--- src/rtl/alu_cmd_sequencer.sv ---
// Accumulator front end for the combinational 4-bit ALU core: queues {load, op, operand}
// commands, drives the core, waits for its ripple paths to settle and returns a flagged result.
module alu_cmd_sequencer #(
    parameter int DEPTH         = 4,
    parameter int SETTLE_CYCLES = 2
) (
    input  logic       clk,
    input  logic       rst,
    input  logic       cmd_valid,
    output logic       cmd_ready,
    input  logic       cmd_load,
    input  logic [3:0] cmd_op,
    input  logic [3:0] cmd_operand,
    output logic [3:0] alu_a,
    output logic [3:0] alu_b,
    output logic [3:0] alu_op,
    input  logic [7:0] alu_result,
    output logic       res_valid,
    input  logic       res_ready,
    output logic [7:0] res_data,
    output logic       res_carry,
    output logic       res_zero,
    output logic       res_divz,
    output logic [3:0] acc,
    output logic       busy,
    output logic [3:0] fifo_count
);

    localparam int              PTR_W       = (DEPTH > 1) ? $clog2(DEPTH) : 1;
    localparam logic [PTR_W-1:0] PTR_ONE    = PTR_W'(1);
    localparam logic [3:0]       DEPTH_C    = 4'(DEPTH);
    localparam logic [7:0]       SETTLE_LOAD = 8'(SETTLE_CYCLES - 1);

    typedef enum logic [1:0] {
        IDLE   = 2'd0,
        SETTLE = 2'd1,
        RESP   = 2'd2
    } state_t;

    state_t           state_r;
    state_t           state_nxt_s;
    logic [8:0]       fifo_mem_r [DEPTH];
    logic [PTR_W-1:0] wr_ptr_r;
    logic [PTR_W-1:0] rd_ptr_r;
    logic [3:0]       count_r;
    logic [7:0]       settle_cnt_r;
    logic [3:0]       acc_r;
    logic [3:0]       alu_a_r;
    logic [3:0]       alu_b_r;
    logic [3:0]       alu_op_r;
    logic [7:0]       res_data_r;
    logic             res_carry_r;
    logic             res_divz_r;

    logic       ready_s;
    logic       push_s;
    logic       pop_s;
    logic [8:0] head_s;
    logic       head_load_s;
    logic [3:0] head_op_s;
    logic [3:0] head_opnd_s;
    logic       head_divz_s;
    logic       carry_s;
    logic       acc_upd_s;

    // Handshake and FIFO head decode
    always_comb begin
        ready_s     = (count_r < DEPTH_C) && !rst;
        push_s      = cmd_valid && ready_s;
        pop_s       = (state_r == IDLE) && (count_r != 4'd0);
        head_s      = fifo_mem_r[rd_ptr_r];
        head_load_s = head_s[8];
        head_op_s   = head_s[7:4];
        head_opnd_s = head_s[3:0];
        head_divz_s = !head_s[8] && (head_s[7:4] == 4'd3) && (head_s[3:0] == 4'd0);
    end

    // Carry meaning and accumulator write-back depend on the executing op
    always_comb begin
        carry_s   = 1'b0;
        acc_upd_s = 1'b1;
        case (alu_op_r)
            4'd0, 4'd1, 4'd10, 4'd11, 4'd15: carry_s = alu_result[4];
            4'd2:                            carry_s = |alu_result[7:4];
            default:                         carry_s = 1'b0;
        endcase
        case (alu_op_r)
            4'd12, 4'd13, 4'd14: acc_upd_s = 1'b0;
            default:             acc_upd_s = 1'b1;
        endcase
    end

    // Command storage; contents are don't-care until written
    always_ff @(posedge clk) begin
        if (push_s) begin
            fifo_mem_r[wr_ptr_r] <= {cmd_load, cmd_op, cmd_operand};
        end
    end

    // FIFO pointers and occupancy; a same-edge push and pop leaves the count unchanged
    always_ff @(posedge clk) begin
        if (rst) begin
            wr_ptr_r <= '0;
            rd_ptr_r <= '0;
            count_r  <= 4'd0;
        end else begin
            if (push_s) wr_ptr_r <= wr_ptr_r + PTR_ONE;
            if (pop_s)  rd_ptr_r <= rd_ptr_r + PTR_ONE;
            case ({push_s, pop_s})
                2'b10:   count_r <= count_r + 4'd1;
                2'b01:   count_r <= count_r - 4'd1;
                default: count_r <= count_r;
            endcase
        end
    end

    // State register
    always_ff @(posedge clk) begin
        if (rst) state_r <= IDLE;
        else     state_r <= state_nxt_s;
    end

    // Next-state logic
    always_comb begin
        state_nxt_s = state_r;
        case (state_r)
            IDLE: begin
                if (pop_s) begin
                    if (head_load_s || head_divz_s) state_nxt_s = RESP;
                    else                            state_nxt_s = SETTLE;
                end else begin
                    state_nxt_s = IDLE;
                end
            end
            SETTLE: begin
                if (settle_cnt_r == 8'd0) state_nxt_s = RESP;
                else                      state_nxt_s = SETTLE;
            end
            RESP: begin
                if (res_ready) state_nxt_s = IDLE;
                else           state_nxt_s = RESP;
            end
            default: state_nxt_s = IDLE;
        endcase
    end

    // Datapath: loads and divide-by-zero bypass the core; other ops sample it after settling
    always_ff @(posedge clk) begin
        if (rst) begin
            acc_r        <= 4'd0;
            alu_a_r      <= 4'd0;
            alu_b_r      <= 4'd0;
            alu_op_r     <= 4'd0;
            settle_cnt_r <= 8'd0;
            res_data_r   <= 8'd0;
            res_carry_r  <= 1'b0;
            res_divz_r   <= 1'b0;
        end else begin
            case (state_r)
                IDLE: begin
                    if (pop_s) begin
                        if (head_load_s) begin
                            acc_r       <= head_opnd_s;
                            res_data_r  <= {4'd0, head_opnd_s};
                            res_carry_r <= 1'b0;
                            res_divz_r  <= 1'b0;
                        end else if (head_divz_s) begin
                            res_data_r  <= 8'd0;
                            res_carry_r <= 1'b0;
                            res_divz_r  <= 1'b1;
                        end else begin
                            alu_a_r      <= acc_r;
                            alu_b_r      <= head_opnd_s;
                            alu_op_r     <= head_op_s;
                            settle_cnt_r <= SETTLE_LOAD;
                        end
                    end
                end
                SETTLE: begin
                    if (settle_cnt_r == 8'd0) begin
                        res_data_r  <= alu_result;
                        res_carry_r <= carry_s;
                        res_divz_r  <= 1'b0;
                        if (acc_upd_s) acc_r <= alu_result[3:0];
                    end else begin
                        settle_cnt_r <= settle_cnt_r - 8'd1;
                    end
                end
                default: begin
                    acc_r <= acc_r;
                end
            endcase
        end
    end

    assign cmd_ready  = ready_s;
    assign alu_a      = alu_a_r;
    assign alu_b      = alu_b_r;
    assign alu_op     = alu_op_r;
    assign res_valid  = (state_r == RESP);
    assign res_data   = res_data_r;
    assign res_carry  = res_carry_r;
    assign res_zero   = (res_data_r == 8'd0);
    assign res_divz   = res_divz_r;
    assign acc        = acc_r;
    assign busy       = (state_r != IDLE) || (count_r != 4'd0);
    assign fifo_count = count_r;

endmodule
--- config.mk ---
export PLATFORM = ihp-sg13g2
export DESIGN_NAME = alu_cmd_sequencer
export DESIGN_NICKNAME = d
export VERILOG_FILES = /design/src/rtl/alu_cmd_sequencer.sv
export SDC_FILE = /design/constraint.sdc
export NUM_CORES = 1
export LEC_CHECK = 0
export ABC_CLOCK_PERIOD_IN_PS = 1400
export BUFFER_PORTS_ARGS = -buffer_cell sg13g2_buf_2
export CELL_PAD_IN_SITES_DETAIL_PLACEMENT = 1
export CELL_PAD_IN_SITES_GLOBAL_PLACEMENT = 1
export CORE_MARGIN = 22
export CORE_UTILIZATION = 49
export CTS_BUF_LIST = sg13g2_buf_8
export CTS_CLUSTER_DIAMETER = 50
export CTS_CLUSTER_SIZE = 6
export DETAILED_ROUTE_END_ITERATION = 8
export GPL_TIMING_DRIVEN = 1
export HOLD_SLACK_MARGIN = 0.05
export PLACE_DENSITY = 0.87
export SLEW_MARGIN = 5
export SYNTH_ARGS = -nofsm -noshare
export SYNTH_HDL_FRONTEND = slang
export SYNTH_SLANG_ARGS = --single-unit
export TNS_END_PERCENT = 20
--- constraint.sdc ---
create_clock -name clk -period 1.4 [get_ports clk]
set_clock_uncertainty 0.05 [all_clocks]
set_input_delay 0.07 -clock clk [delete_from_list [all_inputs] [get_ports clk]]
set_output_delay 0.07 -clock clk [all_outputs]
set_load 0.005 [all_outputs]
==> qor.csv, run 1 <==
stage;metric;value;unit
yosys;area of the mapped netlist;7400;sq um
detailed_routing;number of remaining DRC errors;0;
global_routing;largest net degree at the start of global routing;17;
detailed_routing;vias;3369;
clock_network;Max clock buf depth;2;
place;Post-Place Cell Area;8620;sq um
timing;Worst-Margin Slew;260;ps
clock_network;clk sinks;82;
yosys;Synth cell types;38;
final_layout;commonest non-fill, non-tap cell in the layout;tiehi;
detailed_routing;Post-DRT Antenna Nets;0;
hold_path;HP Start;res_ready;
final_layout;# diodes;0;
final_layout;share of cells above drive strength 1;0.189;
yosys;Syn Area/Cell;20.3;sq um
global_routing;GR Util Metal4;0.00437;
final_layout;nets;586;
clock_network;CTS tree;done;
place;Place WS;-26.7;ps
global_routing;GR Util Metal3;0.107;
place;Placed Cells;523;
final_layout;area grow syn2layout;27.7;%
timing;Max Fclk;709;MHz
worst_setup_path;Arr. time, crit path;1470;ps
timing;Final setup viols;2;
floorplan;row count;32;
detailed_routing;first-pass iteration count of the detailed router;4;
timing;final slew viol count;0;
clock_network;CTS root buffer;buf_8;
final_layout;final core utilization;0.638;
power_and_ir_drop;Worst IR Drop VDD;19.4;mV
timing;Max-slew headroom;0.896;
final_layout;Final Cell Area;9440;sq um
clock_network;worst skew pair latency;230;ps
place;DP HPWL;11.4;mm
yosys;Synth Warn #;1;
timing;PnR worst setup slack;-9.56;ps
worst_setup_path;crit-path max FO;6;
timing;max-fanout violation count;1;
global_routing;initial antenna violation count;0;
final_layout;Finished Layout Cells;577;
place;port buffer count;54;
detailed_routing;WL final;16.2;mm
worst_setup_path;startpoint type of the worst setup path;flop;
floorplan;Core Area;14800;sq um
clock_network;CTS H-tree lvls;4;
worst_setup_path;CP required;1460;ps
floorplan;die height;167;um
floorplan;Starting Density;0.500;
floorplan;# IOs;55;
clock_network;clock-pin transition on the worst setup and hold timing paths;30;ps
detailed_routing;initial detailed-routing violation count;164;
worst_setup_path;Crit Path Class;flop to flop;
yosys;Mapped Cells;365;
worst_setup_path;Worst setup EP type;flop;
detailed_routing;Routed WL per cell;28.1;um
power_and_ir_drop;Power, Total;9.30;mW
power_and_ir_drop;leakage power;330;nW
global_routing;first-pass GRT wire length;24.9;mm
final_layout;fillers;947;
global_routing;GR Util All Layers;0.0784;
timing;Final Critical Period;1410;ps
floorplan;die area;27800;sq um
global_routing;GR Metal2 Demand/Resource;0.216;
yosys;sequential share of the synthesized area;0.543;
global_routing;vias in the first global route;3583;
place;RD Place Congestion;0.498;
global_routing;total grt overflow;0;
final_layout;multi-input logic area;3030;sq um
detailed_routing;Vias/cell;5.84;
yosys;register bit total from synthesis;82;
floorplan;Die Wd;167;um
floorplan;# Taps;0;
timing;RSZ-0062 raised after global routing;yes;
run_status;failing checks;fanout limit, setup timing;
timing;Tcrit/Tclk final;1.01;
hold_path;worst hold path type;input port to flop;
final_layout;most frequent cells in the layout;82 x tiehi, 80 x dfrbpq_1, 64 x buf_2, 44 x mux2_1, 36 x buf_1;
global_routing;gr busiest metal;Metal2;
timing;final hold vios;0;
run;Max-cap violations;0;
run_status;status;complete, but fails checks;
power_and_ir_drop;Pwr Density;984;nW/um^2
final_layout;sequential cell area;4020;sq um
clock_network;clock buffer count from CTS;17;
==> cell families (layout without fill, tap and decap cells) <==
| group | count (synthesis) | after routing | share of synthesized area |
|---|---|---|---|
| flops | 82 | 82 | 0.543 |
| xor+xnor | 6 | 6 | 0.0118 |
| mux | 57 | 57 | 0.165 |
| compound gates | 62 | 62 | 0.0824 |
| simple gates | 116 | 116 | 0.147 |
| buf+inv | 41 | 172 | 0.0493 |
| other cells | 1 | 82 | 0.000981 |
==> registers in the layout, indices dropped and copies added, names as in the netlist, named ones only <==
signal        cells
res_divz          1
fifo_count        4
rd_ptr_r          2
state_r           2
fifo_mem_r       36
wr_ptr_r          2
settle_cnt_r      8
alu_a             4
alu_op            4
acc               4
alu_b             4
res_data          8
res_carry         1
==> routing by layer <==
| metal | wire length [um] | vias up | part of all wire |
|---|---|---|---|
| Metal1 | - | 1693 | - |
| Metal3 | 5940 | 76 | 0.37 |
| Metal2 | 9770 | 1600 | 0.60 |
| Metal4 | 478 | 0 | 0.030 |
| Metal5 | 0 | - | 0 |
==> stage by stage <==
| stage | hold slack (ps) | TNS (ps) |
|---|---|---|
| 2_1_floorplan | 116 | 0 |
| 3_3_place_gp | 189 | 0 |
| 3_5_place_dp | 197 | -71.3 |
| 4_1_cts | 93.8 | -13.6 |
| 5_1_grt | 104 | -734 |
| 6_report | 94.7 | -11.6 |
==> final timing paths <==
path,to,slack [ps],depth (start not counted)
worst max register to register,res_carry,-10,8
worst max-delay path,res_carry,-10,8
worst min register to register,res_divz,250,2
worst min-delay path,state_r[1],90,4
==> repair_timing <==
action	CTS	global route
endpoints found under the setup margin	16	34
hold buffers	14	0
setup buffers	3	6
pin swaps	2	10
gates resized for setup	2	12
endpoints found under the hold margin	41	0
==> power by group <==
part | total (mW) | internal, mW | switching, mW
registers | 4.58 | 4.20 | 0.379
clock network | 1.58 | 0.914 | 0.661
logic | 3.14 | 1.64 | 1.50
==> critical path: stages (launching register included) <==
cell and delay [ps]:
dfrbpq_2 200, buf_8 100, mux4_1 260, nor2b_2 70, and4_1 210, buf_2 100, o21ai_1 100, buf_1 100
a21o_1 100
==> area by class of cell <==
type | instances | area share
Sequential cell | 82 | 0.426
Multi-Input combinational cell | 241 | 0.321
Timing Repair Buffer | 121 | 0.128
Tie cell | 82 | 0.0630
Clock buffer | 17 | 0.0425
Inverter | 20 | 0.0115
Clock inverter | 14 | 0.00807
==> cell usage after synthesis (all sizes together) <==
cell type | number | share of area
a21o | 3 | 0.0052
a21oi | 22 | 0.028
a221oi | 5 | 0.0098
a22oi | 2 | 0.0029
and2 | 4 | 0.0049
and4 | 3 | 0.0061
buf | 21 | 0.035
dfrbpq | 82 | 0.54
inv | 20 | 0.015
mux2 | 48 | 0.12
mux4 | 9 | 0.046
nand2 | 18 | 0.018
nand2b | 6 | 0.0074
nand3 | 15 | 0.018
nand3b | 7 | 0.012
nand4 | 2 | 0.0029
nor2 | 19 | 0.019
nor2b | 20 | 0.026
nor3 | 13 | 0.017
nor4 | 6 | 0.010
o21ai | 30 | 0.037
or2 | 2 | 0.0025
or4 | 1 | 0.0020
tiehi | 1 | 0.00098
xnor2 | 5 | 0.0098
xor2 | 1 | 0.0020
(Power assumes the default switching activity.)
==> inputs of run 2 (changes only) <==
--- a/config.mk
+++ b/config.mk
@@ -18,6 +18,7 @@
 export GPL_TIMING_DRIVEN = 1
 export HOLD_SLACK_MARGIN = 0.05
 export PLACE_DENSITY = 0.87
+export RECOVER_POWER = 100
 export SLEW_MARGIN = 5
 export SYNTH_ARGS = -nofsm -noshare
 export SYNTH_HDL_FRONTEND = slang
==> qor.csv, run 2 (synthesis gave the netlist of run 1 again) <==
stage;metric;value;unit;change
run_status;status;complete, but fails checks;;
run_status;failing checks;fanout limit, setup timing;;
place;Post-Place Cell Area;8620;sq um;unchanged
floorplan;row count;32;;unchanged
timing;max-fanout violation count;1;;unchanged
detailed_routing;vias;3402;;+0.98%
timing;TNS Setup;-14.5;ps;-2.90 ps
timing;Max-slew headroom;0.894;;-0.00178
timing;Worst-Margin Slew;265;ps;+4.45 ps
final_layout;Final Cell Area;9390;sq um;-0.61%
timing;Final setup viols;2;;unchanged
power_and_ir_drop;leakage power;328;nW;-0.35%
timing;final hold vios;0;;unchanged
clock_network;Max clock buf depth;2;;unchanged
floorplan;# IOs;55;;unchanged
worst_setup_path;R2R cell count;8;;unchanged
power_and_ir_drop;Worst IR Drop VDD;23.3;mV;+20%
timing;Tcrit/Tclk final;1.01;;about the same
final_layout;Finished Layout Cells;577;;unchanged
floorplan;die height;167;um;unchanged
final_layout;area grow syn2layout;26.9;%;
power_and_ir_drop;clock network power share;0.171;;+0.002
final_layout;most frequent cells in the layout;82 x tiehi, 81 x dfrbpq_1, 66 x buf_1, 44 x mux2_1;;
floorplan;Die Wd;167;um;unchanged
timing;PnR worst setup slack;-8.95;ps;+0.609 ps
timing;RSZ-0062 raised after global routing;yes;;
global_routing;largest net degree at the start of global routing;17;;unchanged
worst_setup_path;CP required;1460;ps;about the same
place;Placed Cells;523;;unchanged
detailed_routing;first-pass iteration count of the detailed router;4;;unchanged
final_layout;nets;586;;unchanged
power_and_ir_drop;Reg power frac;0.495;;+0.003
place;Place WS;-26.7;ps;unchanged
place;RD Place Congestion;0.498;;unchanged
hold_path;hold path endpoint;state_r[1];;
detailed_routing;Routed WL per cell;28.0;um;-0.12%
worst_setup_path;startpoint type of the worst setup path;flop;;
final_layout;commonest non-fill, non-tap cell in the layout;tiehi;;
detailed_routing;number of remaining DRC errors;0;;unchanged
floorplan;Starting Density;0.500;;unchanged
clock_network;CTS tree;done;;
clock_network;clk sinks;82;;unchanged
clock_network;worst skew pair latency;230;ps;about the same
power_and_ir_drop;combinational power share;0.334;;-0.004
worst_setup_path;RR Endpoint;res_carry;;
run;Max-cap violations;0;;unchanged
floorplan;Core Area;14800;sq um;unchanged
power_and_ir_drop;Pwr Density;984;nW/um^2;about the same
worst_setup_path;Arr. time, crit path;1470;ps;about the same
global_routing;first-pass GRT wire length;24.9;mm;unchanged
detailed_routing;Post-DRT Antenna Nets;0;;unchanged
global_routing;vias in the first global route;3583;;unchanged
clock_network;clock-pin transition on the worst setup and hold timing paths;30;ps;about the same
final_layout;register with the most flip-flops;fifo_mem_r;;
global_routing;GR Util All Layers;0.0784;;unchanged
hold_path;worst hold path type;input port to flop;;
clock_network;CTS H-tree lvls;4;;unchanged
detailed_routing;WL final;16.2;mm;-0.12%
timing;Final Critical Period;1410;ps;-0.609 ps
worst_setup_path;crit-path max FO;6;;unchanged
global_routing;initial antenna violation count;0;;unchanged
worst_setup_path;Crit Path Class;flop to flop;;
final_layout;# diodes;0;;unchanged
clock_network;clock buffer count from CTS;17;;unchanged
timing;Max Fclk;710;MHz;about the same
clock_network;CTS root buffer;buf_8;;
floorplan;die area;27800;sq um;unchanged
global_routing;total grt overflow;0;;unchanged
place;DP HPWL;11.4;mm;unchanged
timing;final slew viol count;0;;unchanged
detailed_routing;initial detailed-routing violation count;177;;+7.9%
power_and_ir_drop;internal cell power;6.70;mW;-0.82%
hold_path;HP Start;res_ready;;
floorplan;# Taps;0;;unchanged
power_and_ir_drop;Switching Share;0.274;;+0.000901
worst_setup_path;Worst setup EP type;flop;;
place;port buffer count;54;;unchanged
power_and_ir_drop;switching power;2.53;mW;-0.37%
final_layout;share of cells above drive strength 1;0.133;;-0.0555
hold_path;WHS Path Cells;4;;unchanged
detailed_routing;Vias/cell;5.90;;+0.98%
final_layout;Largest register FFs;36;;unchanged
worst_setup_path;reg2reg setup slack;-9;ps;about the same
==> run 2: worst max path at each step <==
| stage | slack, ps | from | endpoint | cells past startpoint |
|---|---|---|---|---|
| after detailed placement | -30 | flop | state_r[1] | 7 |
| final | -9 | flop | res_carry | 8 |
| after floorplan | 130 | flop | res_data[0] | 7 |
| after global routing | -70 | state_r[1] | settle_cnt_r[6] | 7 |
| after CTS | -10 | flop | state_r[1] | 7 |
| after global placement | 40 | flop | state_r[1] | 7 |
==> run 2: routing by layer <==
metal   routed length [um]  vias to the layer above  global-route usage
Metal5                   5                        -                   0
Metal4                 560                        2             0.00437
Metal3                5960                       89               0.107
Metal2                9650                     1619               0.216
Metal1                   -                     1692                   -
==> run 2: per-stage QoR <==
stage | hold slack, ps | utilization | power (mW)
after floorplan | 116 | - | 6.54
after global placement | 189 | 0.582 | 7.40
after detailed placement | 197 | 0.582 | 7.52
after CTS | 93.8 | 0.632 | 9.16
after global routing | 104 | 0.634 | 9.68
final | 95.2 | 0.634 | 9.23
==> run 2: power by group through the flow <==
| stage | registers, mW | logic (mW) | clock network, mW |
|---|---|---|---|
| detailed placement | 4.59 | 2.93 | 0 |
| CTS | 4.56 | 3.00 | 1.60 |
| floorplan | 4.46 | 2.08 | 0 |
| global placement | 4.56 | 2.84 | 0 |
| finish | 4.57 | 3.08 | 1.58 |
| global route | 4.63 | 3.36 | 1.69 |
==> run 2: repair_timing <==
item / in CTS / in global routing
pin swaps: 2 / 10
setup buffers: 3 / 6
endpoints found under the setup margin: 16 / 34
gates resized for setup: 2 / 12
hold buffers: 14 / 0
hold endpoints to repair: 41 / 0
==> run 2: area by class of cell <==
| class | count | area, sq um |
|---|---|---|
| fillers | 958 | 5420 |
| flip-flops and latches | 82 | 4020 |
| multi-input cells | 241 | 3030 |
| repair buffers | 121 | 1150 |
| tie cells | 82 | 595 |
| clock buffers | 17 | 401 |
| inverters | 20 | 109 |
| clock inverters | 14 | 76.2 |
==> run 2: critical path, cell delays in order (launching register included) <==
cell	delay, ps
dfrbpq_2	200
buf_8	100
mux4_1	260
nor2b_2	70
and4_1	210
buf_2	100
o21ai_1	100
buf_1	100
a21o_1	110
